### config.mk
export PLATFORM = asap7
export DESIGN_NAME = cc_action_sequencer_flat
export DESIGN_NICKNAME = d
export VERILOG_FILES = /design/src/rtl/cc_action_sequencer_if.sv /design/src/rtl/cc_action_sequencer.sv /design/src/flat_wrapper.sv
export SDC_FILE = /design/constraint.sdc
export NUM_CORES = 1
export LEC_CHECK = 0
export BUFFER_PORTS_ARGS = -buffer_cell BUFx2_ASAP7_75t_R
export CAP_MARGIN = 40
export CORE_UTILIZATION = 60
export CORNER = BC
export CTS_BUF_LIST = BUFx4_ASAP7_75t_R BUFx8_ASAP7_75t_R
export DETAILED_ROUTE_END_ITERATION = 12
export PLACE_DENSITY = 0.87
export SLEW_MARGIN = 20
export SYNTH_ARGS = -nofsm -noshare
export SYNTH_HDL_FRONTEND = slang
export SYNTH_SLANG_ARGS = --single-unit
### constraint.sdc
# times in ps, capacitances in fF
create_clock -name clk -period 470 [get_ports clk]
set_input_delay 94 -clock clk [delete_from_list [all_inputs] [get_ports clk]]
set_output_delay 94 -clock clk [all_outputs]
set_load 5 [all_outputs]
### src/rtl/cc_action_sequencer_if.sv
// Signal bundle between the CC game sequencer, the action source and the board engines.
// Handshakes: each *_start is a registered one-cycle request; the engine answers with a one-cycle
// *_done no earlier than the following cycle, and legal/hit/count are meaningful only alongside their done.
interface cc_action_sequencer_if;
   logic       in_valid_2;
   logic [5:0] in_starting_pos;
   logic [1:0] in_action;
   logic       board_loaded;
   logic       swap_start;
   logic [5:0] swap_pos;
   logic [1:0] swap_dir;
   logic       swap_done;
   logic       swap_legal;
   logic       scan_start;
   logic       scan_done;
   logic       scan_hit;
   logic [5:0] scan_count;
   logic       drop_start;
   logic       drop_done;
   logic       out_valid;
   logic [6:0] out_score;
   logic       busy;
   logic [1:0] err;
   logic [2:0] dbg_state;

   modport master (
      input  in_valid_2, in_starting_pos, in_action, board_loaded,
      input  swap_done, swap_legal, scan_done, scan_hit, scan_count, drop_done,
      output swap_start, swap_pos, swap_dir, scan_start, drop_start,
      output out_valid, out_score, busy, err, dbg_state
   );

   modport slave (
      output in_valid_2, in_starting_pos, in_action, board_loaded,
      output swap_done, swap_legal, scan_done, scan_hit, scan_count, drop_done,
      input  swap_start, swap_pos, swap_dir, scan_start, drop_start,
      input  out_valid, out_score, busy, err, dbg_state
   );
endinterface

### src/rtl/cc_action_sequencer.sv
// Game control FSM for CC: buffers player actions, drives swap/scan/drop engines per action,
// accumulates a saturating score and reports it with a one-cycle pulse.
module cc_action_sequencer #(
   parameter int ACT_NUM     = 10,
   parameter int MAX_CASCADE = 16,
   parameter int LAT_LIMIT   = 480
) (
   input logic                   clk,
   input logic                   rst,
   cc_action_sequencer_if.master bus
);
   localparam int PTR_W = $clog2(ACT_NUM);
   localparam int CNT_W = $clog2(ACT_NUM + 1);
   localparam int CAS_W = $clog2(MAX_CASCADE + 1);
   localparam int WD_W  = $clog2(LAT_LIMIT + 1);

   localparam logic [PTR_W-1:0] PTR_LAST = PTR_W'(ACT_NUM - 1);
   localparam logic [CNT_W-1:0] ACT_MAX  = CNT_W'(ACT_NUM);
   localparam logic [CAS_W-1:0] CAS_MAX  = CAS_W'(MAX_CASCADE);
   localparam logic [WD_W-1:0]  WD_MAX   = WD_W'(LAT_LIMIT);
   localparam logic [WD_W-1:0]  WD_TRIP  = WD_W'(LAT_LIMIT - 1);

   typedef enum logic [2:0] {
      S_IDLE  = 3'd0,
      S_FETCH = 3'd1,
      S_SWAP  = 3'd2,
      S_SCAN  = 3'd3,
      S_DROP  = 3'd4,
      S_DONE  = 3'd5
   } state_t;

   state_t           state;
   logic [7:0]       fifo_mem [ACT_NUM];
   logic [PTR_W-1:0] wr_ptr;
   logic [PTR_W-1:0] rd_ptr;
   logic [CNT_W-1:0] fifo_cnt;
   logic [CNT_W-1:0] acc_cnt;
   logic [CNT_W-1:0] act_done;
   logic [CAS_W-1:0] casc_cnt;
   logic [WD_W-1:0]  wd_cnt;
   logic [6:0]       score;
   logic [7:0]       score_sum;

   logic             swap_start;
   logic [5:0]       swap_pos;
   logic [1:0]       swap_dir;
   logic             scan_start;
   logic             drop_start;
   logic             out_valid;
   logic [6:0]       out_score;
   logic             busy;
   logic [1:0]       err;

   logic fifo_full, fifo_empty, push_ok, push_drop, fifo_pop, timeout;

   assign fifo_full  = (fifo_cnt == ACT_MAX);
   assign fifo_empty = (fifo_cnt == '0);
   assign push_drop  = bus.in_valid_2 && (fifo_full || (acc_cnt == ACT_MAX));
   assign push_ok    = bus.in_valid_2 && !push_drop;
   // An accepted action restarts the watchdog, so it also cancels a trip in the same cycle.
   assign timeout    = (state != S_IDLE) && (state != S_DONE) && !push_ok && (wd_cnt == WD_TRIP);
   assign fifo_pop   = (state == S_FETCH) && !timeout && (act_done != ACT_MAX) && !fifo_empty;
   assign score_sum  = {1'b0, score} + {2'b00, bus.scan_count};

   always_ff @(posedge clk) begin
      if (rst) begin
         wr_ptr   <= '0;
         rd_ptr   <= '0;
         fifo_cnt <= '0;
      end else begin
         if (push_ok) begin
            fifo_mem[wr_ptr] <= {bus.in_starting_pos, bus.in_action};
            wr_ptr           <= (wr_ptr == PTR_LAST) ? '0 : wr_ptr + 1'b1;
         end
         if (fifo_pop) begin
            rd_ptr <= (rd_ptr == PTR_LAST) ? '0 : rd_ptr + 1'b1;
         end
         case ({push_ok, fifo_pop})
            2'b10:   fifo_cnt <= fifo_cnt + 1'b1;
            2'b01:   fifo_cnt <= fifo_cnt - 1'b1;
            default: fifo_cnt <= fifo_cnt;
         endcase
      end
   end

   always_ff @(posedge clk) begin
      if (rst) begin
         state      <= S_IDLE;
         acc_cnt    <= '0;
         act_done   <= '0;
         casc_cnt   <= '0;
         wd_cnt     <= '0;
         score      <= '0;
         swap_start <= 1'b0;
         swap_pos   <= '0;
         swap_dir   <= '0;
         scan_start <= 1'b0;
         drop_start <= 1'b0;
         out_valid  <= 1'b0;
         out_score  <= '0;
         busy       <= 1'b0;
         err        <= '0;
      end else begin
         swap_start <= 1'b0;
         scan_start <= 1'b0;
         drop_start <= 1'b0;
         out_valid  <= 1'b0;
         out_score  <= '0;

         if (push_ok) begin
            acc_cnt <= acc_cnt + 1'b1;
            wd_cnt  <= '0;
         end else if ((state != S_IDLE) && (wd_cnt != WD_MAX)) begin
            wd_cnt <= wd_cnt + 1'b1;
         end

         // A game start clears the flags first so a drop in the same cycle still sticks.
         if ((state == S_IDLE) && bus.board_loaded) err <= '0;
         if (push_drop) err[1] <= 1'b1;

         if (timeout) begin
            err[0]    <= 1'b1;
            out_valid <= 1'b1;
            out_score <= score;
            state     <= S_DONE;
         end else begin
            unique case (state)
               S_IDLE: begin
                  if (bus.board_loaded) begin
                     score    <= '0;
                     casc_cnt <= '0;
                     act_done <= '0;
                     if (!push_ok) wd_cnt <= '0;
                     busy     <= 1'b1;
                     state    <= S_FETCH;
                  end
               end
               S_FETCH: begin
                  if (act_done == ACT_MAX) begin
                     out_valid <= 1'b1;
                     out_score <= score;
                     state     <= S_DONE;
                  end else if (!fifo_empty) begin
                     {swap_pos, swap_dir} <= fifo_mem[rd_ptr];
                     act_done   <= act_done + 1'b1;
                     swap_start <= 1'b1;
                     state      <= S_SWAP;
                  end
               end
               // A done seen while the start is still high belongs to an earlier request.
               S_SWAP: begin
                  if (bus.swap_done && !swap_start) begin
                     if (bus.swap_legal) begin
                        casc_cnt   <= '0;
                        scan_start <= 1'b1;
                        state      <= S_SCAN;
                     end else begin
                        state <= S_FETCH;
                     end
                  end
               end
               S_SCAN: begin
                  if (bus.scan_done && !scan_start) begin
                     if (bus.scan_hit) begin
                        score      <= (score_sum > 8'd127) ? 7'd127 : score_sum[6:0];
                        casc_cnt   <= casc_cnt + 1'b1;
                        drop_start <= 1'b1;
                        state      <= S_DROP;
                     end else begin
                        state <= S_FETCH;
                     end
                  end
               end
               S_DROP: begin
                  if (bus.drop_done && !drop_start) begin
                     if (casc_cnt < CAS_MAX) begin
                        scan_start <= 1'b1;
                        state      <= S_SCAN;
                     end else begin
                        state <= S_FETCH;
                     end
                  end
               end
               S_DONE: begin
                  acc_cnt <= push_ok ? CNT_W'(1) : '0;
                  busy    <= 1'b0;
                  state   <= S_IDLE;
               end
               default: begin
                  busy  <= 1'b0;
                  state <= S_IDLE;
               end
            endcase
         end
      end
   end

   assign bus.swap_start = swap_start;
   assign bus.swap_pos   = swap_pos;
   assign bus.swap_dir   = swap_dir;
   assign bus.scan_start = scan_start;
   assign bus.drop_start = drop_start;
   assign bus.out_valid  = out_valid;
   assign bus.out_score  = out_score;
   assign bus.busy       = busy;
   assign bus.err        = err;
   assign bus.dbg_state  = state;
endmodule

### src/flat_wrapper.sv
// flat-port wrapper written by rule: the top's interface ports become plain ports
module cc_action_sequencer_flat 
#(
   parameter int ACT_NUM     = 10,
   parameter int MAX_CASCADE = 16,
   parameter int LAT_LIMIT   = 480
)
  (clk, rst, bus_in_valid_2, bus_in_starting_pos, bus_in_action, bus_board_loaded, bus_swap_done, bus_swap_legal, bus_scan_done, bus_scan_hit, bus_scan_count, bus_drop_done, bus_swap_start, bus_swap_pos, bus_swap_dir, bus_scan_start, bus_drop_start, bus_out_valid, bus_out_score, bus_busy, bus_err, bus_dbg_state);
  cc_action_sequencer_if bus_i ();
  input logic clk;
  input logic rst;
  input wire logic [$bits(bus_i.in_valid_2)-1:0] bus_in_valid_2;
  input wire logic [$bits(bus_i.in_starting_pos)-1:0] bus_in_starting_pos;
  input wire logic [$bits(bus_i.in_action)-1:0] bus_in_action;
  input wire logic [$bits(bus_i.board_loaded)-1:0] bus_board_loaded;
  input wire logic [$bits(bus_i.swap_done)-1:0] bus_swap_done;
  input wire logic [$bits(bus_i.swap_legal)-1:0] bus_swap_legal;
  input wire logic [$bits(bus_i.scan_done)-1:0] bus_scan_done;
  input wire logic [$bits(bus_i.scan_hit)-1:0] bus_scan_hit;
  input wire logic [$bits(bus_i.scan_count)-1:0] bus_scan_count;
  input wire logic [$bits(bus_i.drop_done)-1:0] bus_drop_done;
  output wire logic [$bits(bus_i.swap_start)-1:0] bus_swap_start;
  output wire logic [$bits(bus_i.swap_pos)-1:0] bus_swap_pos;
  output wire logic [$bits(bus_i.swap_dir)-1:0] bus_swap_dir;
  output wire logic [$bits(bus_i.scan_start)-1:0] bus_scan_start;
  output wire logic [$bits(bus_i.drop_start)-1:0] bus_drop_start;
  output wire logic [$bits(bus_i.out_valid)-1:0] bus_out_valid;
  output wire logic [$bits(bus_i.out_score)-1:0] bus_out_score;
  output wire logic [$bits(bus_i.busy)-1:0] bus_busy;
  output wire logic [$bits(bus_i.err)-1:0] bus_err;
  output wire logic [$bits(bus_i.dbg_state)-1:0] bus_dbg_state;
  assign bus_i.in_valid_2 = bus_in_valid_2;
  assign bus_i.in_starting_pos = bus_in_starting_pos;
  assign bus_i.in_action = bus_in_action;
  assign bus_i.board_loaded = bus_board_loaded;
  assign bus_i.swap_done = bus_swap_done;
  assign bus_i.swap_legal = bus_swap_legal;
  assign bus_i.scan_done = bus_scan_done;
  assign bus_i.scan_hit = bus_scan_hit;
  assign bus_i.scan_count = bus_scan_count;
  assign bus_i.drop_done = bus_drop_done;
  assign bus_swap_start = bus_i.swap_start;
  assign bus_swap_pos = bus_i.swap_pos;
  assign bus_swap_dir = bus_i.swap_dir;
  assign bus_scan_start = bus_i.scan_start;
  assign bus_drop_start = bus_i.drop_start;
  assign bus_out_valid = bus_i.out_valid;
  assign bus_out_score = bus_i.out_score;
  assign bus_busy = bus_i.busy;
  assign bus_err = bus_i.err;
  assign bus_dbg_state = bus_i.dbg_state;
  cc_action_sequencer #(.ACT_NUM(ACT_NUM), .MAX_CASCADE(MAX_CASCADE), .LAT_LIMIT(LAT_LIMIT)) u_core (.clk(clk), .rst(rst), .bus(bus_i));
endmodule
==> qor.txt, run 1 <==
status = completed
max_cap viols = 0
nets = 888
Hold-fix buffers, CTS = 0
vias in the first global route = 6509
area leader, netlist = DFFHQNx1
Ys Warns = 1
Setup-failing EPs final = 0
first-pass GRT wire length = 2.97 mm
most frequent cells in the layout = DFFHQNx1, NAND2x1, INVx1
fin. max-slew vios = 0
HP Start = u_core.score[0]
Crit path largest cell delay = 71 ps
post-DP HPWL = 1.23 mm
Vias/cell = 7.28
routed wl M4 = 173 um
Hold Path Depth = 1
Ports = 48
clock skew = 5.29 ps
post-layout min period = 319 ps
R2R setup slack = 151 ps
chip height = 15.3 um
layout cell share with drive strength beyond 1 = 26.0%
Clock Sinks = 146
CP Capture Type = register
Root Driver = BUFx4
die area = 233 um^2
final hold viol count = 0
Clock Pin Slew Worst Setup and Hold Paths = 14 ps
Core Rows = 48
CTS tree = done
worst skew pair latency = 60 ps
min-delay worst type = reg2reg
Synth cell types = 33
total power = 1.74 mW
most common cell after layout, fill and taps aside = DFFHQNx1
Worst EP required = 519 ps
htree depth = 4
crit path DAT = 368 ps
P_leak = 72.8 nW
Detailed Route Iter0 Violations = 200
cell area after synthesis = 105 um^2
DR WL M3 = 929 um
critical path's top delay family = simple AND/OR/NAND/NOR gates
DRT Pass-1 Iters = 4
setup TNS = 0 ps
Finished Core Util = 65.6%
Cells after Synth = 854
Syn Area/Cell = 0.124 um^2
grt ovf = 0
IO buf count = 47
worst relative slew slack = 54.2%
Synth area leaders = DFFHQNx1, NAND2x1, NOR2x1
Routed Antenna Nets = 0
Routed WL = 1.82 mm
diode count = 0
P&R area growth vs syn = 6.66%
Synthesized Nets = 882
routed via count = 7050
CP bufs+invs = 1
Worst Tran Pin Value = 146 ps
Max Clk Rate = 3.14 GHz
Worst Path Max Fanout = 14
register area share after synthesis = 40.4%
Worst Setup Start Kind = register
largest net degree at the start of global routing = 32
clk buf depth = 2
Hold Path End = u_core.bus.out_score[0]
worst vdd ir = 3.81 mV
synthesis-stage register bit count = 146
total CTS buffers = 17
M2 WL = 688 um
non-filler cells, final = 969
number of setup buffers added after CTS = 0
RR Startpoint = u_core.bus.dbg_state[2]
initial core utilization = 61.5%
fin crit share = 67.8%
RSZ-0062 raised after global routing = false
Wirelength per Cell = 1.88 um
critical-path cell list = INVx1 > AND3x1 > OR3x2 > AND3x1 > FAx1 > AND4x1 > OA21x2 > OA21x2
gp weighted congestion = 0.570
die width = 15.3 um
post-CTS sizing = 0
Final Hold Slack = 35.3 ps
Critical-path top delay cell = DFFHQNx1
core box area = 171 um^2
crit path kind = reg2reg
reg2reg end = u_core.fifo_cnt[2]
dpl cells = 937
Total Routing Usage GR = 9.79%
R2R depth = 8
fill count = 824
DRC Markers = 0
PwrDens = 15500 nW/um^2
share of the synthesized area in the top cell type = 40.4%
-- state kept, by name, indices dropped and copies added, names as in the netlist, 2 cells and up --
name	cells
u_core.rd_ptr	4
u_core.score	7
u_core.bus.dbg_state	3
u_core.bus.err	2
u_core.acc_cnt	4
u_core.wr_ptr	4
u_core.act_done	4
u_core.bus.swap_dir	2
u_core.bus.swap_pos	6
u_core.fifo_cnt	4
u_core.wd_cnt	9
u_core.bus.out_score	7
u_core.casc_cnt	5
u_core.fifo_mem	80
-- cells in the mapped netlist --
library cell / number
OA21x2: 45
NOR3x1: 3
INVx1: 100
AO32x1: 6
XNOR2x2: 7
AND4x1: 12
AND5x1: 5
BUFx2: 57
OR3x2: 4
MAJx2: 2
DFFHQNx1: 146
NOR2x1: 67
BUFx3: 4
AOI21x1: 14
AO221x1: 1
AND2x2: 23
OR3x1: 48
AOI211x1: 3
AND3x2: 1
BUFx6f: 3
OR4x1: 8
XOR2x2: 1
NAND2x1: 101
AND5x2: 2
NAND3x1: 2
OAI21x1: 13
OR5x1: 4
FAx1: 5
OR2x2: 8
OA211x2: 49
AND3x1: 48
INVx2: 1
AO21x1: 61
-- cells by family after synthesis --
| logic type | after synthesis | synth area share [%] |
|---|---|---|
| AO/OA/AOI/OAI | 192 | 19.1 |
| AND/OR/NAND/NOR | 336 | 29.2 |
| buffers and inverters | 165 | 8.89 |
| XOR/XNOR | 8 | 1.22 |
| adder cells (fa/ha/maj) | 7 | 1.22 |
| flip-flops | 146 | 40.4 |
-- area by class of cell --
cell class | instances | area (um^2) | area share, %
repair buffers | 51 | 4.24 | 3.77
clock inverters | 13 | 1.66 | 1.48
multi-input cells | 543 | 53.5 | 47.6
clock buffers | 19 | 3.25 | 2.89
well taps | 96 | 2.80 | 2.49
flip-flops and latches | 146 | 42.6 | 37.9
inverters | 101 | 4.43 | 3.94
-- worst max path at each step --
stage,start,to,slack (ps),depth (start not counted)
after floorplan,bus_scan_count[1],u_core.score[0],165,10
after global placement,rst,u_core.fifo_mem[9][4],144,8
after detailed placement,rst,u_core.fifo_mem[9][3],136,8
after CTS,u_core.bus.dbg_state[2],u_core.fifo_cnt[2],156,8
after global routing,u_core.bus.dbg_state[2],u_core.fifo_cnt[2],144,8
final,u_core.bus.dbg_state[2],u_core.fifo_cnt[2],151,8
-- per-stage QoR --
step	worst slack (ps)	area, um^2
2_1_floorplan	165	105
3_3_place_gp	144	107
3_5_place_dp	136	108
4_1_cts	156	112
5_1_grt	144	112
6_report	151	112
-- power by group --
group	total, mW	switching, mW	leakage [nW]	internal [mW]
clock	0.399	0.201	3.78	0.198
combinational	0.629	0.323	47.4	0.307
sequential	0.713	0.0983	21.6	0.614
total	1.74	0.622	72.8	1.12
-- layer usage --
metal  share of wire (%)  global-route usage, %
M5                   1.7                   2.11
M3                    51                   20.4
M4                   9.5                   3.01
M7                     0                      0
M6                     0                      0
M2                    38                   21.9
No activity file was read; power rests on OpenSTA's default activity.
==> inputs of run 2 (changes only) <==
==> constraint.sdc (replaced) <==
# times in ps, capacitances in fF
create_clock -name clk -period 310 [get_ports clk]
set_input_delay 62 -clock clk [delete_from_list [all_inputs] [get_ports clk]]
set_output_delay 62 -clock clk [all_outputs]
set_load 5 [all_outputs]
==> run 2 against run 1 <==
- utilization about the same
- flip-flop and latch count unchanged
- cell area about the same
- clock-buffer cell count up 1
- global-route usage up 0.23 points
- critical path type unchanged
==> qor.txt, run 2 (synthesis gave the netlist of run 1 again) <==
Setup-failing EPs final = 0 (unchanged)
htree depth = 4 (unchanged)
sw frac = 35.3% (-0.39 points)
min-delay worst type = in2reg
HP Start = bus_scan_hit
Biggest register = u_core.fifo_mem
chip height = 15.3 um (unchanged)
Critical Path Sink = u_core.fifo_cnt[2]
vias in the first global route = 6557 (+0.74%)
core box area = 171 um^2 (unchanged)
DRT Pass-1 Iters = 4 (unchanged)
grt ovf = 0 (unchanged)
Worst Setup Start Kind = register
setup TNS = 0 ps (unchanged)
post-CTS sizing = 0 (unchanged)
number of setup buffers added after CTS = 0 (unchanged)
post-layout min period = 280 ps (-38.4 ps)
worst relative slew slack = 65.3% (+11 points)
R2R setup slack = 30 ps (-122 ps)
diode count = 0 (unchanged)
fin. max-slew vios = 0 (unchanged)
RR Startpoint = u_core.wd_cnt[1]
Logic pwr share = 37.8% (+1.7 points)
clock power share = 21.5% (-1.4 points)
worst skew pair latency = 58 ps (-2 ps)
initial core utilization = 61.5% (unchanged)
total CTS buffers = 17 (unchanged)
Core Rows = 48 (unchanged)
die width = 15.3 um (unchanged)
final hold viol count = 0 (unchanged)
Total Routing Usage GR = 10.0% (+0.23 points)
P_int = 1.69 mW (+51%)
sw power = 922 uW (+48%)
Clock Sinks = 146 (unchanged)
RSZ-0062 raised after global routing = false
nets = 903 (+1.7%)
largest net degree at the start of global routing = 32 (unchanged)
Max Clk Rate = 3.57 GHz (+14%)
Worst Path Max Fanout = 7 (-7)
P_leak = 73.0 nW (+0.26%)
Detailed Route Iter0 Violations = 267 (+34%)
P&R area growth vs syn = 6.68% (about the same)
crit path DAT = 329 ps (-39 ps)
Worst EP required = 359 ps (-160 ps)
IO buf count = 47 (unchanged)
Routed WL = 1.86 mm (+2.0%)
clk buf depth = 2 (unchanged)
Vias/cell = 7.29 (+0.14%)
Routed Antenna Nets = 0 (unchanged)
Finished Core Util = 65.6% (about the same)
CP Capture Type = register
max_cap viols = 0 (unchanged)
max FFs per register = 80 (unchanged)
CTS tree = done
routed via count = 7147 (+1.4%)
die area = 233 um^2 (unchanged)
Worst Tran Pin Value = 111 ps (-35.4 ps)
worst vdd ir = 6.71 mV (+76%)
fin crit share = 90.4% (+23 points)
Ports = 48 (unchanged)
layout cell share with drive strength beyond 1 = 27.0% (+1.0 points)
Root Driver = BUFx4
CP Launch Point = u_core.wd_cnt[1]
reg2reg end = u_core.fifo_cnt[2]
Clock Pin Slew Worst Setup and Hold Paths = 13 ps (about the same)
gp weighted congestion = 0.594 (+4.4%)
Largest regs = u_core.fifo_mem (80), u_core.wd_cnt (9)
Hold-fix buffers, CTS = 0 (unchanged)
DRC Markers = 0 (unchanged)
most common cell after layout, fill and taps aside = DFFHQNx1
crit path kind = reg2reg
first-pass GRT wire length = 3.04 mm (+2.3%)
sequential share of power = 40.7% (-0.2 points)
post-DP HPWL = 1.27 mm (+3.6%)
R2R depth = 8 (unchanged)
status = completed
most frequent cells in the layout = DFFHQNx1, NAND2x1, INVx1
Wirelength per Cell = 1.89 um (+0.73%)
PwrDens = 23200 nW/um^2 (+50%)
clock skew = 3.62 ps (-1.66 ps)
==> run 2: power groups by stage <==
stage / sequential (mW) / combinational (mW) / clock, mW
4_1_cts: 1.06 / 0.980 / 0.562
3_5_place_dp: 1.08 / 0.977 / 0
6_report: 1.06 / 0.985 / 0.562
2_1_floorplan: 1.06 / 0.921 / 0
3_3_place_gp: 1.08 / 0.965 / 0
5_1_grt: 1.07 / 1.03 / 0.586
==> run 2: how the worst min path moves through the flow <==
stage | end | slack (ps) | cells after the start
3_3_place_gp | u_core.bus.out_score[0] | 36 | 1
5_1_grt | u_core.bus.drop_start | 13 | 2
2_1_floorplan | u_core.bus.out_score[0] | 36 | 1
3_5_place_dp | u_core.bus.out_score[0] | 38 | 1
4_1_cts | u_core.bus.drop_start | 15 | 2
6_report | u_core.bus.drop_start | 17 | 2
==> run 2: cell type report <==
class,instances,area (um^2)
Tap cell,96,2.80
Inverter,101,4.43
Clock inverter,9,0.744
Timing Repair Buffer,66,5.15
Fill cell,878,58.9
Clock buffer,20,3.28
Sequential cell,146,42.6
Multi-Input combinational cell,543,53.5
==> run 2: layer usage <==
layer  GRT usage [%]  routed length, um  vias up
M1                 -                  -     2876
M2              22.8                695     3843
M3              20.8                938      388
M4              2.94                193       40
M5              1.97                 32        0
M6                 0                  0        0
M7                 0                  0        -
==> run 2: per-stage QoR <==
step | hold WS, ps | setup WS (ps) | instance area, um^2 | std cells | power [mW]
final | 17.3 | 29.8 | 113 | 981 | 2.61
after global routing | 12.9 | 25.3 | 113 | 981 | 2.68
after CTS | 15.4 | 33.1 | 113 | 981 | 2.60
after detailed placement | 37.9 | 13.2 | 108 | 952 | 2.06
after global placement | 36.4 | 15.7 | 108 | 952 | 2.05
after floorplan | 35.8 | 32.5 | 105 | 854 | 1.98
==> run 2: critical path, cell delays in order (launching register included) <==
cell	delay, ps
DFFHQNx1	46
OR4x1	36
OR3x2	34
OR3x2	36
AND3x1	27
FAx1	26
AND4x1	31
OA21x2	19
OA21x2	15
==> inputs of run 3 (changes only) <==
--- a/config.mk
+++ b/config.mk
@@ -7,11 +7,11 @@
 export LEC_CHECK = 0
 export BUFFER_PORTS_ARGS = -buffer_cell BUFx2_ASAP7_75t_R
 export CAP_MARGIN = 40
-export CORE_UTILIZATION = 60
+export CORE_UTILIZATION = 57
 export CORNER = BC
 export CTS_BUF_LIST = BUFx4_ASAP7_75t_R BUFx8_ASAP7_75t_R
 export DETAILED_ROUTE_END_ITERATION = 12
-export PLACE_DENSITY = 0.87
+export PLACE_DENSITY = 0.86
 export SLEW_MARGIN = 20
 export SYNTH_ARGS = -nofsm -noshare
 export SYNTH_HDL_FRONTEND = slang
==> constraint.sdc (replaced) <==
# times in ps, capacitances in fF
create_clock -name clk -period 251 [get_ports clk]
set_input_delay 50.2 -clock clk [delete_from_list [all_inputs] [get_ports clk]]
set_output_delay 50.2 -clock clk [all_outputs]
set_load 5 [all_outputs]
==> run 3 against run 2 <==
- the run now ends with negative setup slack unresolved
- via count barely moved
- first-iteration DRC count fell by 39%
- setup slack got worse by 32 ps
- non-clock buffer count rose by 29
- combinational power rose by 32%
- utilization fell by 1.3 points
- critical endpoint is now u_core.score[4]
- largest cell class unchanged
- highest routed layer unchanged
==> qor.txt, run 3 (synthesis gave the netlist of run 1 again) <==
Worst EP required = 301 ps (-58 ps)
largest net degree at the start of global routing = 55 (+72%)
CP Launch Point = u_core.score[0]
Worst Tran Pin Value = 88.2 ps (-22.9 ps)
RSZ-0062 raised after global routing = true
PwrDens = 28900 nW/um^2 (+25%)
Detailed Route Iter0 Violations = 163 (-39%)
Critical Path Sink = u_core.score[4]
worst setup margin = -2.05 ps (-31.8 ps)
Vias/cell = 7.03 (-3.5%)
crit path DAT = 303 ps (-26 ps)
most frequent cells in the layout = DFFHQNx1, NAND2x1, INVx1
Ports = 48 (unchanged)
Routed WL = 1.81 mm (-2.7%)
Setup-failing EPs final = 4 (+4)
R2R depth = 12 (+4)
Logic pwr share = 38.1% (+0.3 points)
setup TNS = -6.55 ps (-6.55 ps)
clk buf depth = 2 (unchanged)
core box area = 183 um^2 (+6.7%)
total power = 3.40 mW (+30%)
Root Driver = BUFx4
total CTS buffers = 17 (unchanged)
Total Routing Usage GR = 9.07% (-0.96 points)
clock power share = 24.2% (+2.7 points)
Routed Antenna Nets = 0 (unchanged)
M2 WL = 705 um (+1.4%)
max_cap viols = 0 (unchanged)
failing checks = negative setup slack
Biggest register = u_core.fifo_mem
most common cell after layout, fill and taps aside = DFFHQNx1
die width = 15.6 um (+2.3%)
Top cell by count, worst path = FAx1
final hold viol count = 0 (unchanged)
worst vdd ir = 7.53 mV (+12%)
Worst Setup Start Kind = register
Final Hold Slack = 5.37 ps (-12.0 ps)
status = finished with violations
min-delay worst type = in2reg
worst relative slew slack = 72.4% (+7.2 points)
sw frac = 37.2% (+1.8 points)
layout cell share with drive strength beyond 1 = 29.7% (+2.7 points)
critical path's top delay family = adder cells
P&R area growth vs syn = 11.5%
Critical-path top delay cell = DFFHQNx1
chip height = 15.6 um (+2.3%)
R2R setup slack = -2 ps (-32 ps)
sw power = 1.26 mW (+37%)
initial core utilization = 57.6% (-3.9 points)
CP Capture Type = register
nets = 932 (+3.2%)
max FFs per register = 80 (unchanged)
critical-path cell list = INVx1 > NAND2x1 > MAJx2 > MAJx2 > FAx1 > FAx1 > FAx1 > INVx1 > NOR2x1 > BUFx6f > OR3x1 > AND3x1
clock skew = 7.56 ps (+3.93 ps)
DR WL M3 = 909 um (-3.1%)
vias in the first global route = 6536 (-0.32%)
Core Rows = 50 (+4.2%)
fin. max-slew vios = 0 (unchanged)
Max Clk Rate = 3.95 GHz (+11%)
Levels on crit path = 12 (+4)
htree depth = 4 (unchanged)
routed via count = 7150 (+0.042%)
CP bufs+invs = 3 (+3)
IO buf count = 47 (unchanged)
P_int = 2.14 mW (+27%)
uppermost layer routed = M5
post-DP HPWL = 1.26 mm (-0.44%)
sequential share of power = 37.7% (-3.0 points)
gp weighted congestion = 0.563 (-5.2%)
number of setup buffers added after CTS = 0 (unchanged)
Clock Pin Slew Worst Setup and Hold Paths = 16 ps (+3 ps)
Crit path largest cell delay = 39 ps (-7 ps)
RR Startpoint = u_core.score[0]
Wirelength per Cell = 1.78 um (-6.2%)
routed wl M4 = 160 um (-17%)
first-pass GRT wire length = 2.96 mm (-2.6%)
grt ovf = 0 (unchanged)
CTS tree = done
Worst Path Max Fanout = 5 (-2)
fill count = 893 (+1.7%)
Clock Sinks = 146 (unchanged)
Largest regs = u_core.fifo_mem (80), u_core.wd_cnt (9)
P_leak = 77.9 nW (+6.8%)
worst skew pair latency = 62 ps (+5 ps)
Place WS = -20.0 ps (-33.3 ps)
reg2reg end = u_core.score[4]
post-layout min period = 253 ps (-27.2 ps)
die area = 243 um^2 (+4.6%)
Finished Core Util = 64.3% (-1.3 points)
DRT Pass-1 Iters = 4 (unchanged)
fin crit share = 101% (+10 points)
DRC Markers = 0 (unchanged)
diode count = 0 (unchanged)
crit path kind = reg2reg
==> run 3: metal layers <==
metal / up-vias / track usage [%]
M5: 0 / 2.08
M6: 0 / 0
M7: - / 0
M1: 2937 / -
M2: 3830 / 21.2
M3: 348 / 18.4
M4: 35 / 2.45
==> run 3: layout make-up <==
type                            instances  area [um^2]  area share, %
Multi-Input combinational cell        543         53.5           45.5
Clock buffer                           17         2.90           2.47
Sequential cell                       146         42.6           36.2
Inverter                              101         4.43           3.77
Clock inverter                         15         3.32           2.83
Tap cell                              100         2.92           2.48
Timing Repair Buffer                   95         7.90           6.72
==> run 3: power groups by stage <==
stage	clock (mW)	sequential [mW]	combinational, mW
final	0.822	1.28	1.30
after CTS	0.824	1.28	1.29
after global placement	0	1.31	1.27
after global routing	0.851	1.29	1.35
after floorplan	0	1.31	1.14
after detailed placement	0	1.32	1.29
==> run 3: stage by stage <==
stage / instances / area [um^2]
detailed placement: 984 / 111
finish: 1017 / 118
CTS: 1016 / 118
global route: 1017 / 118
global placement: 984 / 111
floorplan: 854 / 106
==> run 3: how the worst min path moves through the flow <==
stage	start	to	slack, ps	cells after the start
after floorplan	u_core.score[0]	u_core.bus.out_score[0]	36	1
after global placement	u_core.score[4]	u_core.bus.out_score[4]	42	1
after detailed placement	u_core.score[4]	u_core.bus.out_score[4]	42	1
after CTS	bus_scan_hit	u_core.bus.drop_start	0.9	2
after global routing	bus_in_valid_2	u_core.bus.err[1]	3	2
final	bus_in_valid_2	u_core.bus.err[1]	5	2
==> run 3: what timing repair did <==
item	CTS	global route
gates resized for setup	0	0
hold buffers	0	1
setup endpoints to repair	4	6
pin swaps	0	2
endpoints found under the hold margin	0	1
==> run 3: worst reg2reg max path: stages (launching register included) <==
cell and delay (ps):
DFFHQNx1 39, INVx1 12, NAND2x1 11, MAJx2 22, MAJx2 21, FAx1 23
FAx1 22, FAx1 21, INVx1 14, NOR2x1 15, BUFx6f 16, OR3x1 11
AND3x1 18
